This design was run with a modified .lib file in place of the original IHP SG13G2 PDK's. Gate delays, capacitances and power were changed (see the excerpt below), so these are not the results of the original IHP SG13G2. The PDK's .lef, .gds and wire RC files are unchanged.

==> src/rtl/l2_request_scheduler.sv <==
// Round-robin scheduler sharing the L2 memory request channel among NUM_PORTS requesters.
// Define L2_SCHED_FIXED_PRIORITY_EN to grant the lowest-index valid port instead.
module l2_request_scheduler #(
    parameter int unsigned NUM_PORTS = 2,
    parameter int unsigned SUB_ID_W  = 2,
    parameter int unsigned PORT_W    = $clog2(NUM_PORTS),
    parameter int unsigned ID_W      = PORT_W + SUB_ID_W
) (
    input  logic                               clk,
    input  logic                               rst_n,
    input  logic [NUM_PORTS-1:0]               req_valid,
    output logic [NUM_PORTS-1:0]               req_ready,
    input  logic [NUM_PORTS-1:0][29:0]         req_addr,
    input  logic [NUM_PORTS-1:0]               req_rnw,
    input  logic [NUM_PORTS-1:0]               req_is_amo,
    input  logic [NUM_PORTS-1:0][4:0]          req_size,
    input  logic [NUM_PORTS-1:0][SUB_ID_W-1:0] req_sub_id,
    input  logic [NUM_PORTS-1:0]               wdata_valid,
    output logic [NUM_PORTS-1:0]               wdata_ready,
    input  logic [NUM_PORTS-1:0][31:0]         wdata,
    input  logic [NUM_PORTS-1:0][3:0]          wbe,
    output logic                               mem_req_valid,
    input  logic                               mem_req_ready,
    output logic [29:0]                        mem_addr,
    output logic                               mem_rnw,
    output logic                               mem_is_amo,
    output logic [4:0]                         mem_size,
    output logic [ID_W-1:0]                    mem_id,
    output logic                               mem_wdata_valid,
    input  logic                               mem_wdata_ready,
    output logic [31:0]                        mem_wdata,
    output logic [3:0]                         mem_wbe,
    output logic                               attr_push,
    input  logic                               attr_full,
    output logic [PORT_W-1:0]                  attr_id,
    output logic [4:0]                         attr_burst,
    output logic                               busy
);

    typedef enum logic [1:0] {StIdle, StIssue, StWdata} state_e;

    state_e                state_q, state_d;
    logic [PORT_W-1:0]     grant_q, grant_d;
    logic [29:0]           addr_q, addr_d;
    logic                  rnw_q, rnw_d;
    logic                  is_amo_q, is_amo_d;
    logic [4:0]            size_q, size_d;
    logic [SUB_ID_W-1:0]   sub_id_q, sub_id_d;
    logic [4:0]            beat_cnt_q, beat_cnt_d;
    logic                  found;
    logic [PORT_W-1:0]     grant_sel;
    logic                  needs_attr;

`ifdef L2_SCHED_FIXED_PRIORITY_EN
    always_comb begin
        found     = 1'b0;
        grant_sel = '0;
        for (int i = int'(NUM_PORTS) - 1; i >= 0; i--) begin
            if (req_valid[i]) begin
                found     = 1'b1;
                grant_sel = PORT_W'(i);
            end
        end
    end
`else
    logic [PORT_W-1:0] rr_ptr_q, rr_ptr_d;

    always_comb begin
        found     = 1'b0;
        grant_sel = '0;
        for (int unsigned i = 0; i < NUM_PORTS; i++) begin
            int unsigned idx;
            idx = 32'(rr_ptr_q) + i;
            if (idx >= NUM_PORTS) idx = idx - NUM_PORTS;
            if (!found && req_valid[idx]) begin
                found     = 1'b1;
                grant_sel = PORT_W'(idx);
            end
        end
    end

    always_comb begin
        rr_ptr_d = rr_ptr_q;
        if (state_q == StIdle && found) begin
            rr_ptr_d = (grant_sel == PORT_W'(NUM_PORTS - 1)) ? '0 : grant_sel + PORT_W'(1);
        end
    end

    always_ff @(posedge clk or negedge rst_n) begin
        if (!rst_n) rr_ptr_q <= '0;
        else        rr_ptr_q <= rr_ptr_d;
    end
`endif

    assign needs_attr = rnw_q | is_amo_q;

    always_comb begin
        state_d         = state_q;
        grant_d         = grant_q;
        addr_d          = addr_q;
        rnw_d           = rnw_q;
        is_amo_d        = is_amo_q;
        size_d          = size_q;
        sub_id_d        = sub_id_q;
        beat_cnt_d      = beat_cnt_q;
        req_ready       = '0;
        wdata_ready     = '0;
        mem_req_valid   = 1'b0;
        mem_wdata_valid = 1'b0;
        mem_wdata       = '0;
        mem_wbe         = '0;
        attr_push       = 1'b0;
        unique case (state_q)
            StIdle: begin
                if (found) begin
                    // Gated by reset so an asserted reset never reports a capture.
                    req_ready[grant_sel] = rst_n;
                    grant_d  = grant_sel;
                    addr_d   = req_addr[grant_sel];
                    rnw_d    = req_rnw[grant_sel];
                    is_amo_d = req_is_amo[grant_sel];
                    size_d   = req_size[grant_sel];
                    sub_id_d = req_sub_id[grant_sel];
                    state_d  = StIssue;
                end
            end
            StIssue: begin
                mem_req_valid = !(attr_full && needs_attr);
                if (mem_req_valid && mem_req_ready) begin
                    attr_push = needs_attr;
                    if (rnw_q) begin
                        state_d = StIdle;
                    end else begin
                        beat_cnt_d = is_amo_q ? 5'd0 : size_q;
                        state_d    = StWdata;
                    end
                end
            end
            StWdata: begin
                mem_wdata_valid      = wdata_valid[grant_q];
                wdata_ready[grant_q] = mem_wdata_ready;
                mem_wdata            = wdata[grant_q];
                mem_wbe              = wbe[grant_q];
                if (wdata_valid[grant_q] && mem_wdata_ready) begin
                    if (beat_cnt_q == 5'd0) state_d = StIdle;
                    else                    beat_cnt_d = beat_cnt_q - 5'd1;
                end
            end
            default: state_d = StIdle;
        endcase
    end

    always_ff @(posedge clk or negedge rst_n) begin
        if (!rst_n) begin
            state_q    <= StIdle;
            grant_q    <= '0;
            addr_q     <= '0;
            rnw_q      <= 1'b0;
            is_amo_q   <= 1'b0;
            size_q     <= '0;
            sub_id_q   <= '0;
            beat_cnt_q <= '0;
        end else begin
            state_q    <= state_d;
            grant_q    <= grant_d;
            addr_q     <= addr_d;
            rnw_q      <= rnw_d;
            is_amo_q   <= is_amo_d;
            size_q     <= size_d;
            sub_id_q   <= sub_id_d;
            beat_cnt_q <= beat_cnt_d;
        end
    end

    assign mem_addr   = addr_q;
    assign mem_rnw    = rnw_q;
    assign mem_is_amo = is_amo_q;
    assign mem_size   = size_q;
    assign mem_id     = {grant_q, sub_id_q};
    assign attr_id    = grant_q;
    assign attr_burst = is_amo_q ? 5'd0 : size_q;
    assign busy       = (state_q != StIdle);

endmodule

==> config.mk <==
export PLATFORM = ihp-sg13g2
export DESIGN_NAME = l2_request_scheduler
export DESIGN_NICKNAME = d
export VERILOG_FILES = /design/src/rtl/l2_request_scheduler.sv
export SDC_FILE = /design/constraint.sdc
export NUM_CORES = 1
export LEC_CHECK = 0
export ABC_AREA = 1
export BUFFER_PORTS_ARGS = -buffer_cell sg13g2_buf_2
export CELL_PAD_IN_SITES_DETAIL_PLACEMENT = 1
export CELL_PAD_IN_SITES_GLOBAL_PLACEMENT = 1
export CORE_MARGIN = 22
export CORE_UTILIZATION = 27
export CTS_CLUSTER_DIAMETER = 120
export DETAILED_ROUTE_END_ITERATION = 8
export LIB_FILES = /design/modified/sg13g2_stdcell_typ_1p20V_25C.lib
export MAX_ROUTING_LAYER = Metal4
export PLACE_DENSITY = 0.76
export SLEW_MARGIN = 20
export SYNTH_ARGS = -nofsm -noshare
export SYNTH_HDL_FRONTEND = slang
export SYNTH_SLANG_ARGS = --single-unit
==> constraint.sdc <==
create_clock -name clk -period 1.1 [get_ports clk]
set_input_delay 0.165 -clock clk [delete_from_list [all_inputs] [get_ports clk]]
set_output_delay 0.165 -clock clk [all_outputs]
set_load 0.02 [all_outputs]
==> ihp-sg13g2_excerpts/config.mk <==
# Excerpt of ihp-sg13g2/config.mk
# A value set with ?= is a default, which the design's own settings replace.
export DONT_USE_CELLS += \
sg13g2_lgcp_1 \
sg13g2_sighold \
sg13g2_slgcp_1 \
sg13g2_dfrbp_2
export MIN_ROUTING_LAYER    ?= Metal2
export MAX_ROUTING_LAYER    ?= Metal5
==> ihp-sg13g2_excerpts/tech.lef <==
# Excerpt of ihp-sg13g2/lef/sg13g2_tech.lef
LAYER Metal1
  TYPE ROUTING ;
  DIRECTION HORIZONTAL ;
  PITCH 0.42 ;
  WIDTH 0.16 ;
END Metal1
LAYER Metal2
  TYPE ROUTING ;
  DIRECTION VERTICAL ;
  PITCH 0.48 ;
  WIDTH 0.20 ;
END Metal2
LAYER Metal3
  TYPE ROUTING ;
  DIRECTION HORIZONTAL ;
  PITCH 0.42 ;
  WIDTH 0.20 ;
END Metal3
LAYER Metal4
  TYPE ROUTING ;
  DIRECTION VERTICAL ;
  PITCH 0.48 ;
  WIDTH 0.20 ;
END Metal4
LAYER Metal5
  TYPE ROUTING ;
  DIRECTION HORIZONTAL ;
  PITCH 0.42 ;
  WIDTH 0.20 ;
END Metal5
# Excerpt of ihp-sg13g2/lef/sg13g2_stdcell.lef
SITE CoreSite
  CLASS CORE ;
  SIZE 0.48 BY 3.78 ;
END CoreSite
==> ihp-sg13g2_excerpts/setRC.tcl <==
# Excerpt of ihp-sg13g2/setRC.tcl
# Resistance in kohm and capacitance in pF, per um of wire. Final timing uses extracted values instead.
set_layer_rc -layer Metal2 -resistance 2.53519E-03 -capacitance 1.69121E-04
set_layer_rc -layer Metal3 -resistance 1.54329E-03 -capacitance 1.82832E-04
set_layer_rc -layer Metal4 -resistance 6.31424E-04 -capacitance 1.66454E-04
set_layer_rc -layer Metal5 -resistance 6.84051E-04 -capacitance 8.57431E-05
set_wire_rc -signal -resistance 2.07259E-03 -capacitance 1.73072E-04
set_wire_rc -clock -resistance 2.48603E-03 -capacitance 1.44812E-04
==> ihp-sg13g2_excerpts/modified/cells.lib <==
/* Modified .lib (not the original IHP SG13G2 values) */
/* An excerpt, not the whole library; the values are the modified ones that the flow read. It holds,
   for a selection of cell families, the type with the most total area after synthesis of run 1.
   Some cells of the worst setup path after synthesis of run 1 are included. Some of that path's
   arcs have their delay table, with only the index points near the path's slews and loads. Further
   tables are examples, with their first few index points only. Everything else is left out. */
/* /design/modified/sg13g2_stdcell_typ_1p20V_25C.lib (modified) */
library (sg13g2_stdcell_typ_1p20V_25C) {
  delay_model : table_lookup;
  capacitive_load_unit (1,pf);
  leakage_power_unit : "1pW";
  time_unit : "1ns";
  voltage_unit : "1V";
  input_threshold_pct_fall : 50;
  input_threshold_pct_rise : 50;
  nom_voltage : 1.2;
  output_threshold_pct_fall : 50;
  output_threshold_pct_rise : 50;
  slew_lower_threshold_pct_fall : 20;
  slew_lower_threshold_pct_rise : 20;
  slew_upper_threshold_pct_fall : 80;
  slew_upper_threshold_pct_rise : 80;
  power_lut_template (POWER_7x7ds1) {
    variable_1 : input_transition_time;
    variable_2 : total_output_net_capacitance;
  }
  lu_table_template (TIMING_DELAY_7x7ds1) {
    variable_1 : input_net_transition;
    variable_2 : total_output_net_capacitance;
  }
  power_lut_template (passive_POWER_7x1ds1) {
    variable_1 : input_transition_time;
  }
  cell (sg13g2_a21oi_1) {
    area : 9.072;
    cell_leakage_power : 194.611;
    pin (Y) {
      direction : "output";
      function : "!((A1*A2)+B1)";
      timing () {
        related_pin : "A1";
        timing_sense : negative_unate;
        timing_type : combinational;
        cell_rise (TIMING_DELAY_7x7ds1) {
          index_1 ("0.0186, 0.0966");
          index_2 ("0.001, 0.0234");
          values ( \
            "0.0478484, 0.182277", \
            "0.0741008, 0.215385" \
          );
        }
      }
      internal_power () {
        related_pin : "B1";
        rise_power (POWER_7x7ds1) {
          index_1 ("0.0186, 0.0966, 0.174");
          index_2 ("0.001, 0.0234, 0.039");
          values ( \
            "0.00313079, 0.00375545, 0.00369782", \
            "0.0030478, 0.00340801, 0.00347507", \
            "0.00326279, 0.00330114, 0.00338421" \
          );
        }
      }
    }
    pin (A1) {
      direction : "input";
      capacitance : 0.00226044;
    }
    pin (A2) {
      direction : "input";
      capacitance : 0.00228712;
    }
    pin (B1) {
      direction : "input";
      capacitance : 0.00215872;
    }
  }
  cell (sg13g2_buf_2) {
    area : 9.072;
    cell_leakage_power : 248.717;
    pin (X) {
      direction : "output";
      function : "A";
    }
    pin (A) {
      direction : "input";
      capacitance : 0.00256687;
    }
  }
  cell (sg13g2_buf_8) {
    area : 23.5872;
    pin (X) {
      direction : "output";
      function : "A";
      timing () {
        related_pin : "A";
        timing_sense : positive_unate;
        timing_type : combinational;
        cell_rise (TIMING_DELAY_7x7ds1) {
          index_1 ("0.174, 0.3294");
          index_2 ("0.001, 0.1872");
          values ( \
            "0.149028, 0.244763", \
            "0.193843, 0.295202" \
          );
        }
      }
    }
    pin (A) {
      direction : "input";
      capacitance : 0.00839446;
    }
  }
  cell (sg13g2_dfrbpq_1) {
    area : 48.9888;
    cell_leakage_power : 791.3;
    pin (Q) {
      direction : "output";
      function : "IQ";
      timing () {
        related_pin : "CLK";
        timing_sense : non_unate;
        timing_type : rising_edge;
        cell_rise (TIMING_DELAY_7x7ds1) {
          index_1 ("0.0186, 0.0966");
          index_2 ("0.001, 0.0234, 0.039");
          values ( \
            "0.254789, 0.361136, 0.431741", \
            "0.316029, 0.423314, 0.494108" \
          );
        }
      }
    }
    pin (CLK) {
      direction : "input";
      capacitance : 0.00271429;
      internal_power () {
        rise_power (passive_POWER_7x1ds1) {
          index_1 ("0.0186, 0.0966, 0.174");
          values ( \
            "0.0153551, 0.0148181, 0.0148548" \
          );
        }
      }
    }
    pin (D) {
      direction : "input";
      capacitance : 0.00139123;
    }
    pin (RESET_B) {
      direction : "input";
      capacitance : 0.00498493;
    }
    ff (IQ,IQN) {
      clear : "RESET_B'";
      clocked_on : "CLK";
      next_state : "D";
    }
  }
  cell (sg13g2_inv_1) {
    area : 5.4432;
    cell_leakage_power : 90.7246;
    pin (Y) {
      direction : "output";
      function : "!(A)";
      internal_power () {
        related_pin : "A";
        rise_power (POWER_7x7ds1) {
          index_1 ("0.0186, 0.0966, 0.174");
          index_2 ("0.001, 0.0234, 0.039");
          values ( \
            "0.00147282, 0.00189395, 0.00188816", \
            "0.00147238, 0.00165952, 0.00173388", \
            "0.00165036, 0.0016055, 0.00165042" \
          );
        }
      }
    }
    pin (A) {
      direction : "input";
      capacitance : 0.00243733;
    }
  }
  cell (sg13g2_inv_2) {
    area : 7.2576;
    pin (Y) {
      direction : "output";
      function : "!(A)";
      timing () {
        related_pin : "A";
        timing_sense : negative_unate;
        timing_type : combinational;
        cell_fall (TIMING_DELAY_7x7ds1) {
          index_1 ("0.0966, 0.174");
          index_2 ("0.001, 0.0468, 0.078");
          values ( \
            "0.0345603, 0.118421, 0.15659", \
            "0.0433918, 0.152702, 0.197568" \
          );
        }
      }
    }
    pin (A) {
      direction : "input";
      capacitance : 0.00482365;
    }
  }
  cell (sg13g2_nand2_1) {
    area : 7.2576;
    cell_leakage_power : 163.304;
    pin (Y) {
      direction : "output";
      function : "!(A*B)";
      timing () {
        related_pin : "A";
        timing_sense : negative_unate;
        timing_type : combinational;
        cell_rise (TIMING_DELAY_7x7ds1) {
          index_1 ("0.0186, 0.0966, 0.174");
          index_2 ("0.001, 0.0234, 0.039");
          values ( \
            "0.0263529, 0.100758, 0.150911", \
            "0.0506985, 0.150235, 0.202178", \
            "0.062848, 0.189437, 0.247583" \
          );
        }
      }
    }
    pin (A) {
      direction : "input";
      capacitance : 0.00268391;
    }
    pin (B) {
      direction : "input";
      capacitance : 0.00276965;
    }
  }
  cell (sg13g2_nor2_1) {
    area : 7.2576;
    cell_leakage_power : 184.09;
    pin (Y) {
      direction : "output";
      function : "!(A+B)";
      timing () {
        related_pin : "B";
        timing_sense : negative_unate;
        timing_type : combinational;
        cell_fall (TIMING_DELAY_7x7ds1) {
          index_1 ("0.0186, 0.0966, 0.174");
          index_2 ("0.001, 0.0234, 0.039");
          values ( \
            "0.0197448, 0.0663665, 0.0973899", \
            "0.0388768, 0.107803, 0.141472", \
            "0.0490892, 0.138741, 0.178369" \
          );
        }
      }
    }
    pin (A) {
      direction : "input";
      capacitance : 0.00340556;
    }
    pin (B) {
      direction : "input";
      capacitance : 0.00326935;
    }
  }
  cell (sg13g2_nor2b_2) {
    area : 12.7008;
    pin (Y) {
      direction : "output";
      function : "!(A+!B_N)";
      timing () {
        related_pin : "B_N";
        timing_sense : positive_unate;
        timing_type : combinational;
        cell_rise (TIMING_DELAY_7x7ds1) {
          index_1 ("0.0186, 0.0966");
          index_2 ("0.001, 0.0468");
          values ( \
            "0.0707016, 0.192584", \
            "0.104926, 0.226914" \
          );
        }
      }
    }
    pin (A) {
      direction : "input";
      capacitance : 0.00635225;
    }
    pin (B_N) {
      direction : "input";
      capacitance : 0.00300213;
    }
  }
  cell (sg13g2_nor3_2) {
    area : 16.3296;
    pin (Y) {
      direction : "output";
      function : "!(A+B+C)";
      timing () {
        related_pin : "B";
        timing_sense : negative_unate;
        timing_type : combinational;
        cell_rise (TIMING_DELAY_7x7ds1) {
          index_1 ("0.0186, 0.0966");
          index_2 ("0.001, 0.0468");
          values ( \
            "0.0582278, 0.242455", \
            "0.0803192, 0.268639" \
          );
        }
      }
    }
    pin (A) {
      direction : "input";
      capacitance : 0.00645085;
    }
    pin (B) {
      direction : "input";
      capacitance : 0.00644202;
    }
    pin (C) {
      direction : "input";
      capacitance : 0.00624047;
    }
  }
  cell (sg13g2_o21ai_1) {
    area : 9.072;
    cell_leakage_power : 241.882;
    pin (Y) {
      direction : "output";
      function : "!((A1+A2)*B1)";
      timing () {
        related_pin : "A1";
        timing_sense : negative_unate;
        timing_type : combinational;
        cell_rise (TIMING_DELAY_7x7ds1) {
          index_1 ("0.0186, 0.0966");
          index_2 ("0.001, 0.0234");
          values ( \
            "0.0748625, 0.250462", \
            "0.10679, 0.286756" \
          );
        }
      }
    }
    pin (A1) {
      direction : "input";
      capacitance : 0.00249495;
    }
    pin (A2) {
      direction : "input";
      capacitance : 0.00247204;
    }
    pin (B1) {
      direction : "input";
      capacitance : 0.00237513;
    }
  }
}
Results with the modified .lib:
# Word-level counts from Yosys, hierarchy flattened
# Cells that the tools add are included.
# op_classes
eq_ne,8
order_cmp,8
bitwise,3
muxes,52
reduce_logical,16
n_addsub,5
# ops
op,count
$mux 32,5
$lt 32x2->1 const B,2
$mux 30,2
$mux 5,7
$mux 1,21
$mux 2,10
$mux 4,3
$ne 2x2->1 const B,6
$pmux 5 s2,1
$logic_and 1x1->1,7
$pmux 2 s3,1
$logic_not 5->1,1
$reduce_and 5->1,1
$sub 5x1->5 const B,1
$and 2x2->2,2
$lt 1x2->1 const B,2
$reduce_and 4->1,1
$reduce_bool 2->1,2
$sub 1x2->3 const B,1
$sub 2x2->3 const B,1
$add 1x1->2 const B,1
$demux 1 s1,2
$eq 2x1->1 const B,1
$eq 2x2->1 const B,1
8 further kinds,10
# word_totals
in_bits,159
reg_bits,48

# Logic depth before layout (Yosys ltp)
# Gate-level depths: netlist of run 1.
# depth
depth_word,15
mapped_depth,10
depth_no_buf,9

# Worst setup path before layout of run 1
# OpenSTA, ideal clock, no wires.
# synth_path
kind,reg-to-reg
startpoint,"reg grant_q, in the netlist attr_id"
endpoint,reg beat_cnt_q[3]
stages_incl_launch_ff,10
setup_ps,192
required_time_ps,908
path_buffers,1
slack_ps,-140
arrival_ps,1048
synth_period_minus_slack_ps,1240
cell_sequence,dfrbpq_1 > buf_8 > nor2_1 > nor3_2 > nor2_1 > nor2_2 > nor2b_2 > inv_2 > nor2_1 > nor2_1
# synth_via
elab_chain_cells,5
# synth_rtl
item,line_no,text
start: declaration,43,"logic [PORT_W-1:0] grant_q, grant_d;"
start signal: assignment,165,grant_q <= grant_d;
$mux 1 (not written as such) (2 in series),144,if (wdata_valid[grant_q] && mem_wdata_ready) begin
$logic_and 1x1->1,144,
$ne 2x2->1 (no source line),n/a,
$reduce_and 5->1 (no source line),n/a,
end signal: assignment,171,beat_cnt_q <= beat_cnt_d;
end: declaration,49,"logic [4:0] beat_cnt_q, beat_cnt_d;"
# No other way between the ends. The select of a mux whose other input is x is not followed.
# A chain may end at the register's enable or synchronous reset.

# Worst setup path in the final report of run 1
# layout_path
startpoint,reg state_q[0]
endpoint,out mem_wdata[12]
# layout_via
elab_chain_cells,2
# layout_rtl
item,line_no,text
start: declaration,42,"state_e state_q, state_d;"
start signal: assignment,155,state_q <= StIdle;
start signal: assignment,164,state_q <= state_d;
$eq 2x2->1,113,unique case (state_q)
$mux 32,113,
end: declaration,31,"output logic [31:0] mem_wdata,"
# No other way between the ends.

# Use of the excerpt's cells after synthesis of run 1
# synth_cell_usage
cell_type,count,total_area_um2
dfrbpq_1,48,2351.5
a21oi_1,82,743.9
inv_1,88,479.0
o21ai_1,39,353.8
nand2_1,43,312.1
nor2_1,35,254.0
buf_2,16,145.2
nor2b_2,3,38.1
nor3_2,2,32.7
buf_8,1,23.6
inv_2,2,14.5
other types (9),73,718.8
all cells,432,5467.1

# Cell delays on the worst setup path before layout of run 1
# OpenSTA, ideal clock, no wires.
# synth_launch
kind,reg-to-reg
launch_clock_arrival_ns,0.0000
# synth_path_arcs
cell_type,arc,edges,in_slew_ns,output_load_pF,arc_delay_ns,out_arrival_ns
dfrbpq_1,CLK -> Q,rise -> rise,0.0000,0.0308,0.3797,0.3797
buf_8,A -> X,rise -> rise,0.2163,0.0314,0.1771,0.5568
nor2_1,A -> Y,rise -> fall,0.0478,0.0099,0.0525,0.6093
nor3_2,B -> Y,fall -> rise,0.0414,0.0034,0.0742,0.6835
nor2_1,B -> Y,rise -> fall,0.0540,0.0096,0.0501,0.7336
nor2_2,B -> Y,fall -> rise,0.0489,0.0055,0.0485,0.7821
nor2b_2,B_N -> Y,rise -> rise,0.0416,0.0250,0.1448,0.9269
inv_2,A -> Y,rise -> fall,0.1092,0.0064,0.0463,0.9732
nor2_1,B -> Y,fall -> rise,0.0315,0.0034,0.0480,1.0212
nor2_1,B -> Y,rise -> fall,0.0443,0.0014,0.0270,1.0482
# synth_path_end
arrival_ns,1.0482
required_time_ns,0.9082
slack_ns,-0.1400

Results with the modified .lib:
==> results of run 1 <==
## flip-flops by register name, summed over array words and instances (netlist names)
register,count
attr_id,1
beat_cnt_q,5
mem_addr,30
mem_is_amo,1
mem_rnw,1
mem_size,5
rr_ptr_q,1
state_q,2
sub_id_q,2
## critical path, cell delays in order, from the launching register on
cell             delay, ns
sg13g2_dfrbpq_2       0.31
sg13g2_buf_2          0.11
sg13g2_inv_2          0.04
sg13g2_nand2_2        0.08
sg13g2_inv_4          0.08
sg13g2_buf_8          0.12
sg13g2_buf_1          0.09
sg13g2_o21ai_1        0.05
sg13g2_a21oi_1        0.09
sg13g2_buf_2          0.15
## metal layers
metal / global-route usage (%) / part of all wire, % / vias to the layer above / wire (um)
Metal3: 15.20 / 51 / 39 / 11840
Metal4: 0.2380 / 0.97 / 0 / 223
Metal2: 18.86 / 48 / 1859 / 10980
Metal1: - / - / 2147 / -
Metal5: - / 0 / - / 0
## metrics by stage
step / area, um2 / std cells / setup WS, ns / setup TNS (ns) / util (%)
floorplan: 5494 / 432 / -0.05040 / -0.1519 / -
global placement: 8531 / 748 / -0.09918 / -4.991 / 42.93
detailed placement: 8531 / 748 / -0.1715 / -8.407 / 42.93
CTS: 9217 / 775 / -0.3631 / -23.65 / 46.38
global route: 9531 / 780 / -0.5276 / -34.78 / 47.96
finish: 9531 / 780 / -0.4185 / -28.57 / 47.96
## what timing repair did
| item | CTS | global route |
|---|---|---|
| setup endpoints to repair | 99 | 97 |
| pin swaps | 2 | 7 |
| setup buffers | 12 | 7 |
| resized for setup | 48 | 33 |
## Yosys cell counts (2+ instances only)
cell type	n
sg13g2_inv_2	2
sg13g2_nand2_1	43
sg13g2_inv_4	2
sg13g2_nor2b_1	3
sg13g2_nor2b_2	3
sg13g2_nor2_1	35
sg13g2_buf_2	16
sg13g2_inv_1	88
sg13g2_nor3_1	9
sg13g2_buf_1	14
sg13g2_o21ai_1	39
sg13g2_nor3_2	2
sg13g2_a22oi_1	39
sg13g2_a21oi_1	82
sg13g2_dfrbpq_1	48
sg13g2_nor2_2	3
## cells in the final DEF (no fill, tap or decap), drive strengths merged
cell type | synthesis | routed
nor2b | 6 | 6
dfrbpq | 48 | 48
nor4 | 1 | 1
nand3 | 1 | 1
nor2 | 38 | 38
buf | 31 | 379
a22oi | 39 | 39
a21oi | 82 | 82
inv | 92 | 92
nor3 | 11 | 11
nand2 | 44 | 44
o21ai | 39 | 39
## power by group through the flow
stage	combinational (mW)	sequential [mW]	clock (mW)
detailed placement	5.38	5.26	0
global route	6.97	5.29	1.41
CTS	6.12	5.23	1.34
finish	6.52	5.24	1.32
global placement	5.21	5.25	0
floorplan	2.17	5.61	0
## final timing paths
kind / end / cells after the start / from / slack [ns]
min in group asynchronous: mem_size[2] / 2 / rst_n / 0.38
max in group asynchronous: mem_size[0] / 3 / rst_n / 0.44
setup reg to reg: mem_addr[27] / 10 / state_q[0] / -0.37
hold reg to reg: sub_id_q[0] / 2 / sub_id_q[0] / 0.44
setup / recovery: mem_wdata[12] / 9 / state_q[0] / -0.42
hold / removal: mem_addr[22] / 3 / req_addr[52] / 0.15
## cell type report
class                      count  area [um2]
timing repair buffer         364        3912
sequential                    48        2359
clock buffer                  15       255.8
inverter                      92       529.8
multi-input combinational    261        2475
fill                        1492       10340
## kinds of logic (layout without fill, tap and decap cells)
logic type             count (synthesis)  count (layout)  synth area share [%]
buffers and inverters                123             471                 14.37
DFF                                   48              48                 43.01
and+or+nand+nor                      101             101                 14.80
AOI/OAI and AO/OA                    160             160                 27.82
==> results.txt, run 1 <==
- Outcome: finished, violations left
* Violated checks: negative setup slack
- Number of input and output port buffers inserted: 248
- Dividing the detail-routed via count by the number of cells gives 5.186.
- In this run, distinct cell masters in the synthesized netlist total 20.
* Worst Setup Path Type: reg2out
- The cell sitting at the root of the clock tree is a sg13g2_buf_8.
- sg13g2_dfrbpq_1 takes more of the synthesized area than any other cell.
- Setup clock skew after layout: 0.003909 ns
* Worst slew slack as a fraction of its limit: 93.13%
* Most used DFF post-synth: sg13g2_dfrbpq_1
* Starting utilization of the core area: 27.52%
- Vias: 4,045
- Number of diodes added for antenna fixing: 0
- Power spread over the standard cell area amounts to 1371 mW/mm2.
- Setup repair after global routing could not meet its margin everywhere.
- Pin count of the biggest net entering global routing: 9
* Kind of start point of the critical path: flop
- At the worst endpoint, the required time is 0.94 ns.
- Switching fraction of total power: 28.07%
- The H-tree was split into 3 levels.
* Number of cells produced by synthesis: 432
- GRT Resource Usage Total: 11.78%
- Sequential elements use 43.01% of the synthesized area.
- In this run, the number of DRC markers left after iteration 0 of detailed routing was 168.
- On the final layout, the worst hold slack is 0.1500 ns.
* Initial antenna violation count: 0
* Post-route antenna net violation count: 0
- Number of detailed-route iterations in the first pass: 4
- For this run, the number of Yosys warnings is 1.
- Total power for the finished layout comes to 13.07 mW.
* Max-capacitance violation count: 0
* Avg Cell Area, Syn: 12.66 um2
- TritonCTS built the clock tree.
- In the final design database the tool counted 935 nets.
* Overall die area: 0.03471 mm2
- Total internal power: 9.399 mW
- Std-Cell Rows: 37
- In this run the power spent charging and discharging nets is 3.669 mW.
* Transition at the pin with the smallest max-transition slack: 0.1722 ns
* Number of well taps: 0
- The clock network accounts for 10.1% of the total power.
* F_max: 658.5 MHz
- Clock buffer depth: 2
* DRC Markers: 0
- Final RePlAce weighted congestion: 0.7788
- In the final layout, the share of cells above drive strength 1 is 46.03%.
- The worst setup path is captured at a primary output.
- Cell Area, Synth: 0.005469 mm2
- The hold violation count in the final report is 0.
- Critical-path maximum fanout: 8
- Final HPWL from detailed placement: 19,510 um
- Data on the critical path arrives at its endpoint at 1.35 ns.
* Post-route fraction of the period consumed by the critical path: 138.0%
- The number of max-fanout violations in the final report came to 0.
* Area delta synth->final: 74.29%
* Routed length per instance: 29.55 um
- Clock latency reported for the late side of the worst-skew pair: 0.23 ns
* Clock period minus worst slack: 1.518 ns
- The worst-case IR drop observed on VDD is 19.92 mV.
- The total area inside the core boundary comes to 0.01987 mm2.
- For this run the aggregate overflow at the end of global routing stands at 0.
- After layout, the worst setup slack is -0.4185 ns.
- Type of the worst min-delay path: in2reg
- Top-level port count: 249
- Measured along the y axis, the die boundary spans 186.3 um.
- Sequential fraction of design power: 40.1%
* Syn nets: 591
- From left edge to right edge, the die measures 186.3 um.
* Fin. max-slew vios: 0
- In this run, post-CTS hold repair placed 0 buffers.
* Leakage power: 1093 nW
* Clock edge transition at the registers on the reported setup and hold paths: 0.04 ns
- After detailed routing, the total wire length is 23,050 um.
* Vias in the first global route: 4,415
- The synthesized design contains 48 register bits.
* Setup violations, final: 94
* Area fraction of the dominant cell type after synthesis: 43.01%
- Sorting the synthesized cells by area gives the leading types as sg13g2_dfrbpq_1 (43%), sg13g2_a21oi_1 (14%), sg13g2_inv_1 (8.8%), sg13g2_a22oi_1 (7.7%), sg13g2_o21ai_1 (6.5%).
- Wire length of the first global-routing pass: 32,280 um
- Per report_power, the combinational group accounts for 49.9% of the total.
- Clk sinks: 48
- Number of buffers created by CTS: 9
Power figures use the tool's default switching activity.
==> run 2: changes to the inputs <==
CTS_BUF_LIST = sg13g2_buf_8   (was default)
Results with the modified .lib:
==> run 2 against run 1 <==
The run still ends with negative setup slack unresolved. Critical endpoint unchanged. Flip-flop and latch count did not move. Largest cell class unchanged. Core utilization down 0.055 points. Fmax hardly changed. Non-clock buffer count stayed put. First-iteration DRC count fell by 11%.
==> results.txt, run 2 (synthesis results as in run 1) <==
* Crit. End Element: primary output
* Depth of the worst register-to-register path: 10 (unchanged)
- The tree is rooted in a sg13g2_buf_8.
* Final-layout setup total negative slack: -28.57 ns (+0.001600 ns)
- The floorplan die height came to 186.3 um (unchanged).
- The data required time of the critical path is 0.94 ns (about the same).
* Floorplan die width: 186.3 um (unchanged)
- The flow ran to the end, but the final reports show violations.
- Max rail drop VDD: 19.92 mV (about the same)
- The count of input and output buffers was 248 (unchanged).
- The total wire length after detailed routing is 23,050 um (about the same).
- # placed instances: 748 (unchanged)
* Overall die area: 0.03471 mm2 (unchanged)
* Setup slack of the most critical reg-to-reg path: -0.37 ns (about the same)
- Layout Cell Area excl Fill: 0.009520 mm2 (-0.11%)
* Highest-count cells in the layout ignoring fill and taps: sg13g2_buf_2 (256), sg13g2_inv_1 (92), sg13g2_a21oi_1 (71)
* Wire length of the first global-routing pass: 32,260 um (about the same)
* Area post-placement: 0.008531 mm2 (unchanged)
- Leakage power: 1093 nW (about the same)
* Post-route fraction of the period consumed by the critical path: 138.1% (about the same)
* Post-route antenna net violation count: 0 (unchanged)
* Most common library cell in the layout ignoring fill and taps: sg13g2_buf_2
- Violated checks: negative setup slack
- Number of diodes added for antenna fixing: 0 (unchanged)
* Worst Setup EP: mem_wdata[12]
- Kind of start point of the critical path: flop
- The worst setup path is of the reg2out kind.
* Final hold violation count: 0 (unchanged)
- The number of core rows came to 37 (unchanged).
- The number of detailed-route iterations in the first pass came to 4 (unchanged).
* Max-capacitance violation count: 0 (unchanged)
- Vias in the first global route: 4,414 (-0.023%)
* Area delta synth->final: 74.09%
- Final RePlAce weighted congestion: 0.7788 (unchanged)
- The total power divided by cell area was 1365 mW/mm2 (-0.44%).
- The relative slew slack was 93.13% (unchanged).
- The min-delay analysis places its worst path in the category in2reg.
- Area of the core region: 0.01987 mm2 (unchanged)
- The data arrival at the endpoint of the critical path is 1.35 ns (about the same).
- The detailed-placement wirelength estimate came to 19,510 um (unchanged).
* Setup clock skew after layout: 0.003291 ns (-0.0006177 ns)
* GRT Resource Usage Total: 11.77% (about the same)
- Max-fanout violation count: 0 (unchanged)
- Fin. max-slew vios: 0 (unchanged)
- The maximum number of pins on one net before global-route repair was 9 (unchanged).
* Clk sinks: 48 (unchanged)
- Setup repair after global routing could not meet its margin everywhere.
- Setup violations, final: 94 (unchanged)
- Starting utilization of the core area: 27.52% (unchanged)
- DRC Markers: 0 (unchanged)
* Top-level port count: 249 (unchanged)
* RR Startpoint: state_q[0]
- Number of buffers created by CTS: 9 (unchanged)
* Worst setup margin: -0.4186 ns (-0.00005700 ns)
* Critical path cell sequence: buf_2 -> inv_2 -> nand2_2 -> inv_4 -> buf_8 -> buf_1 -> o21ai_1 -> a21oi_1 -> buf_2
- Routed length per instance: 29.55 um (about the same)
* Critical-path maximum fanout: 8 (unchanged)
* Max H-tree Level: 3 (unchanged)
* Via count normalized by instance count: 5.182 (about the same)
- Reg2Reg Capture Point: mem_addr[27]
- The number of antenna violations at the first check in global routing came to 0 (unchanged).
- The maximum clock path buffer count came to 2 (unchanged).
* F_max: 658.5 MHz (about the same)
* Clock edge transition at the registers on the reported setup and hold paths: 0.04 ns (about the same)
- Number of buffers added to fix hold violations after cts: 0 (unchanged)
* Clock period minus worst slack: 1.519 ns (+0.00005700 ns)
- Clock tree from TritonCTS: done
* Slowest cell on crit path: sg13g2_dfrbpq_2
- # nets final: 935 (unchanged)
- Grt total ovfl: 0 (unchanged)
* Clock latency reported for the late side of the worst-skew pair: 0.23 ns (about the same)
- Cell repeated most along the worst path: sg13g2_buf_2
- The delay of the slowest critical-path stage came to 0.31 ns (about the same).
- The layout cell share with drive strength beyond 1 came to 46.03% (unchanged).
* Transition at the pin with the smallest max-transition slack: 0.1722 ns (unchanged)
- The final cell count without fillers is 780 (unchanged).
- Worst setup path start: state_q[0]
- Max reg flops: 30 (unchanged)
- The total number of tap cells is 0 (unchanged).
- The starting DRC count in detailed routing came to 150 (-11%).
- Vias: 4,042 (-0.074%)
==> run 2: cell count changes in the layout (fill, tap and decap cells not counted) <==
cell / previous run / this run
sg13g2_inv_1: 86 / 92
sg13g2_buf_1: 67 / 61
==> run 2: area by class of cell <==
type | count | area, um2
Fill cell | 1493 | 10350
Timing Repair Buffer | 364 | 3912
Multi-Input combinational cell | 261 | 2475
Sequential cell | 48 | 2359
Inverter | 92 | 529.8
Clock buffer | 9 | 212.3
Clock inverter | 6 | 32.66
==> run 2: how the worst min path moves through the flow <==
| stage | start | to | cells past startpoint |
|---|---|---|---|
| 3_5_place_dp | req_is_amo[1] | mem_is_amo | 3 |
| 4_1_cts | req_size[7] | mem_size[2] | 3 |
| 5_1_grt | req_addr[52] | mem_addr[22] | 3 |
| 3_3_place_gp | req_addr[54] | mem_addr[24] | 3 |
| 6_report | req_addr[52] | mem_addr[22] | 3 |
| 2_1_floorplan | req_addr[30] | mem_addr[0] | 2 |
==> run 2: power by group <==
part	switching (mW)	internal [mW]
sequential	0.318	4.92
clock	0.436	0.812
combinational	2.91	3.60
total	3.66	9.33
==> run 2: what timing repair did <==
action / CTS / global route
pin swaps: 2 / 7
setup endpoints to repair: 99 / 97
resized for setup: 48 / 33
setup buffers: 12 / 7
==> run 2: metal layers <==
metal	wire [um]	vias to the layer above	share of wire, %	track usage [%]
Metal5	0	-	0	-
Metal4	237	0	1.0	0.2380
Metal3	11840	47	51	15.20
Metal2	10970	1850	48	18.84
Metal1	-	2145	-	-
==> run 2: worst max-delay path: cells and delay by family (launching register included) <==
family	cells	cell delay, ns
buffers and inverters	6	0.59
flip-flops	1	0.31
AO/OA/AOI/OAI	2	0.14
AND/OR/NAND/NOR	1	0.08
==> run 2: metrics by stage <==
step / hold slack [ns] / setup slack [ns] / power [mW] / utilization [%]
2_1_floorplan: 0.3009 / -0.05040 / 7.777 / -
3_3_place_gp: 0.3893 / -0.09918 / 10.47 / 42.93
3_5_place_dp: 0.3903 / -0.1715 / 10.64 / 42.93
4_1_cts: 0.1365 / -0.3631 / 12.62 / 46.33
5_1_grt: 0.1387 / -0.5275 / 13.61 / 47.91
6_report: 0.1504 / -0.4186 / 13.00 / 47.91
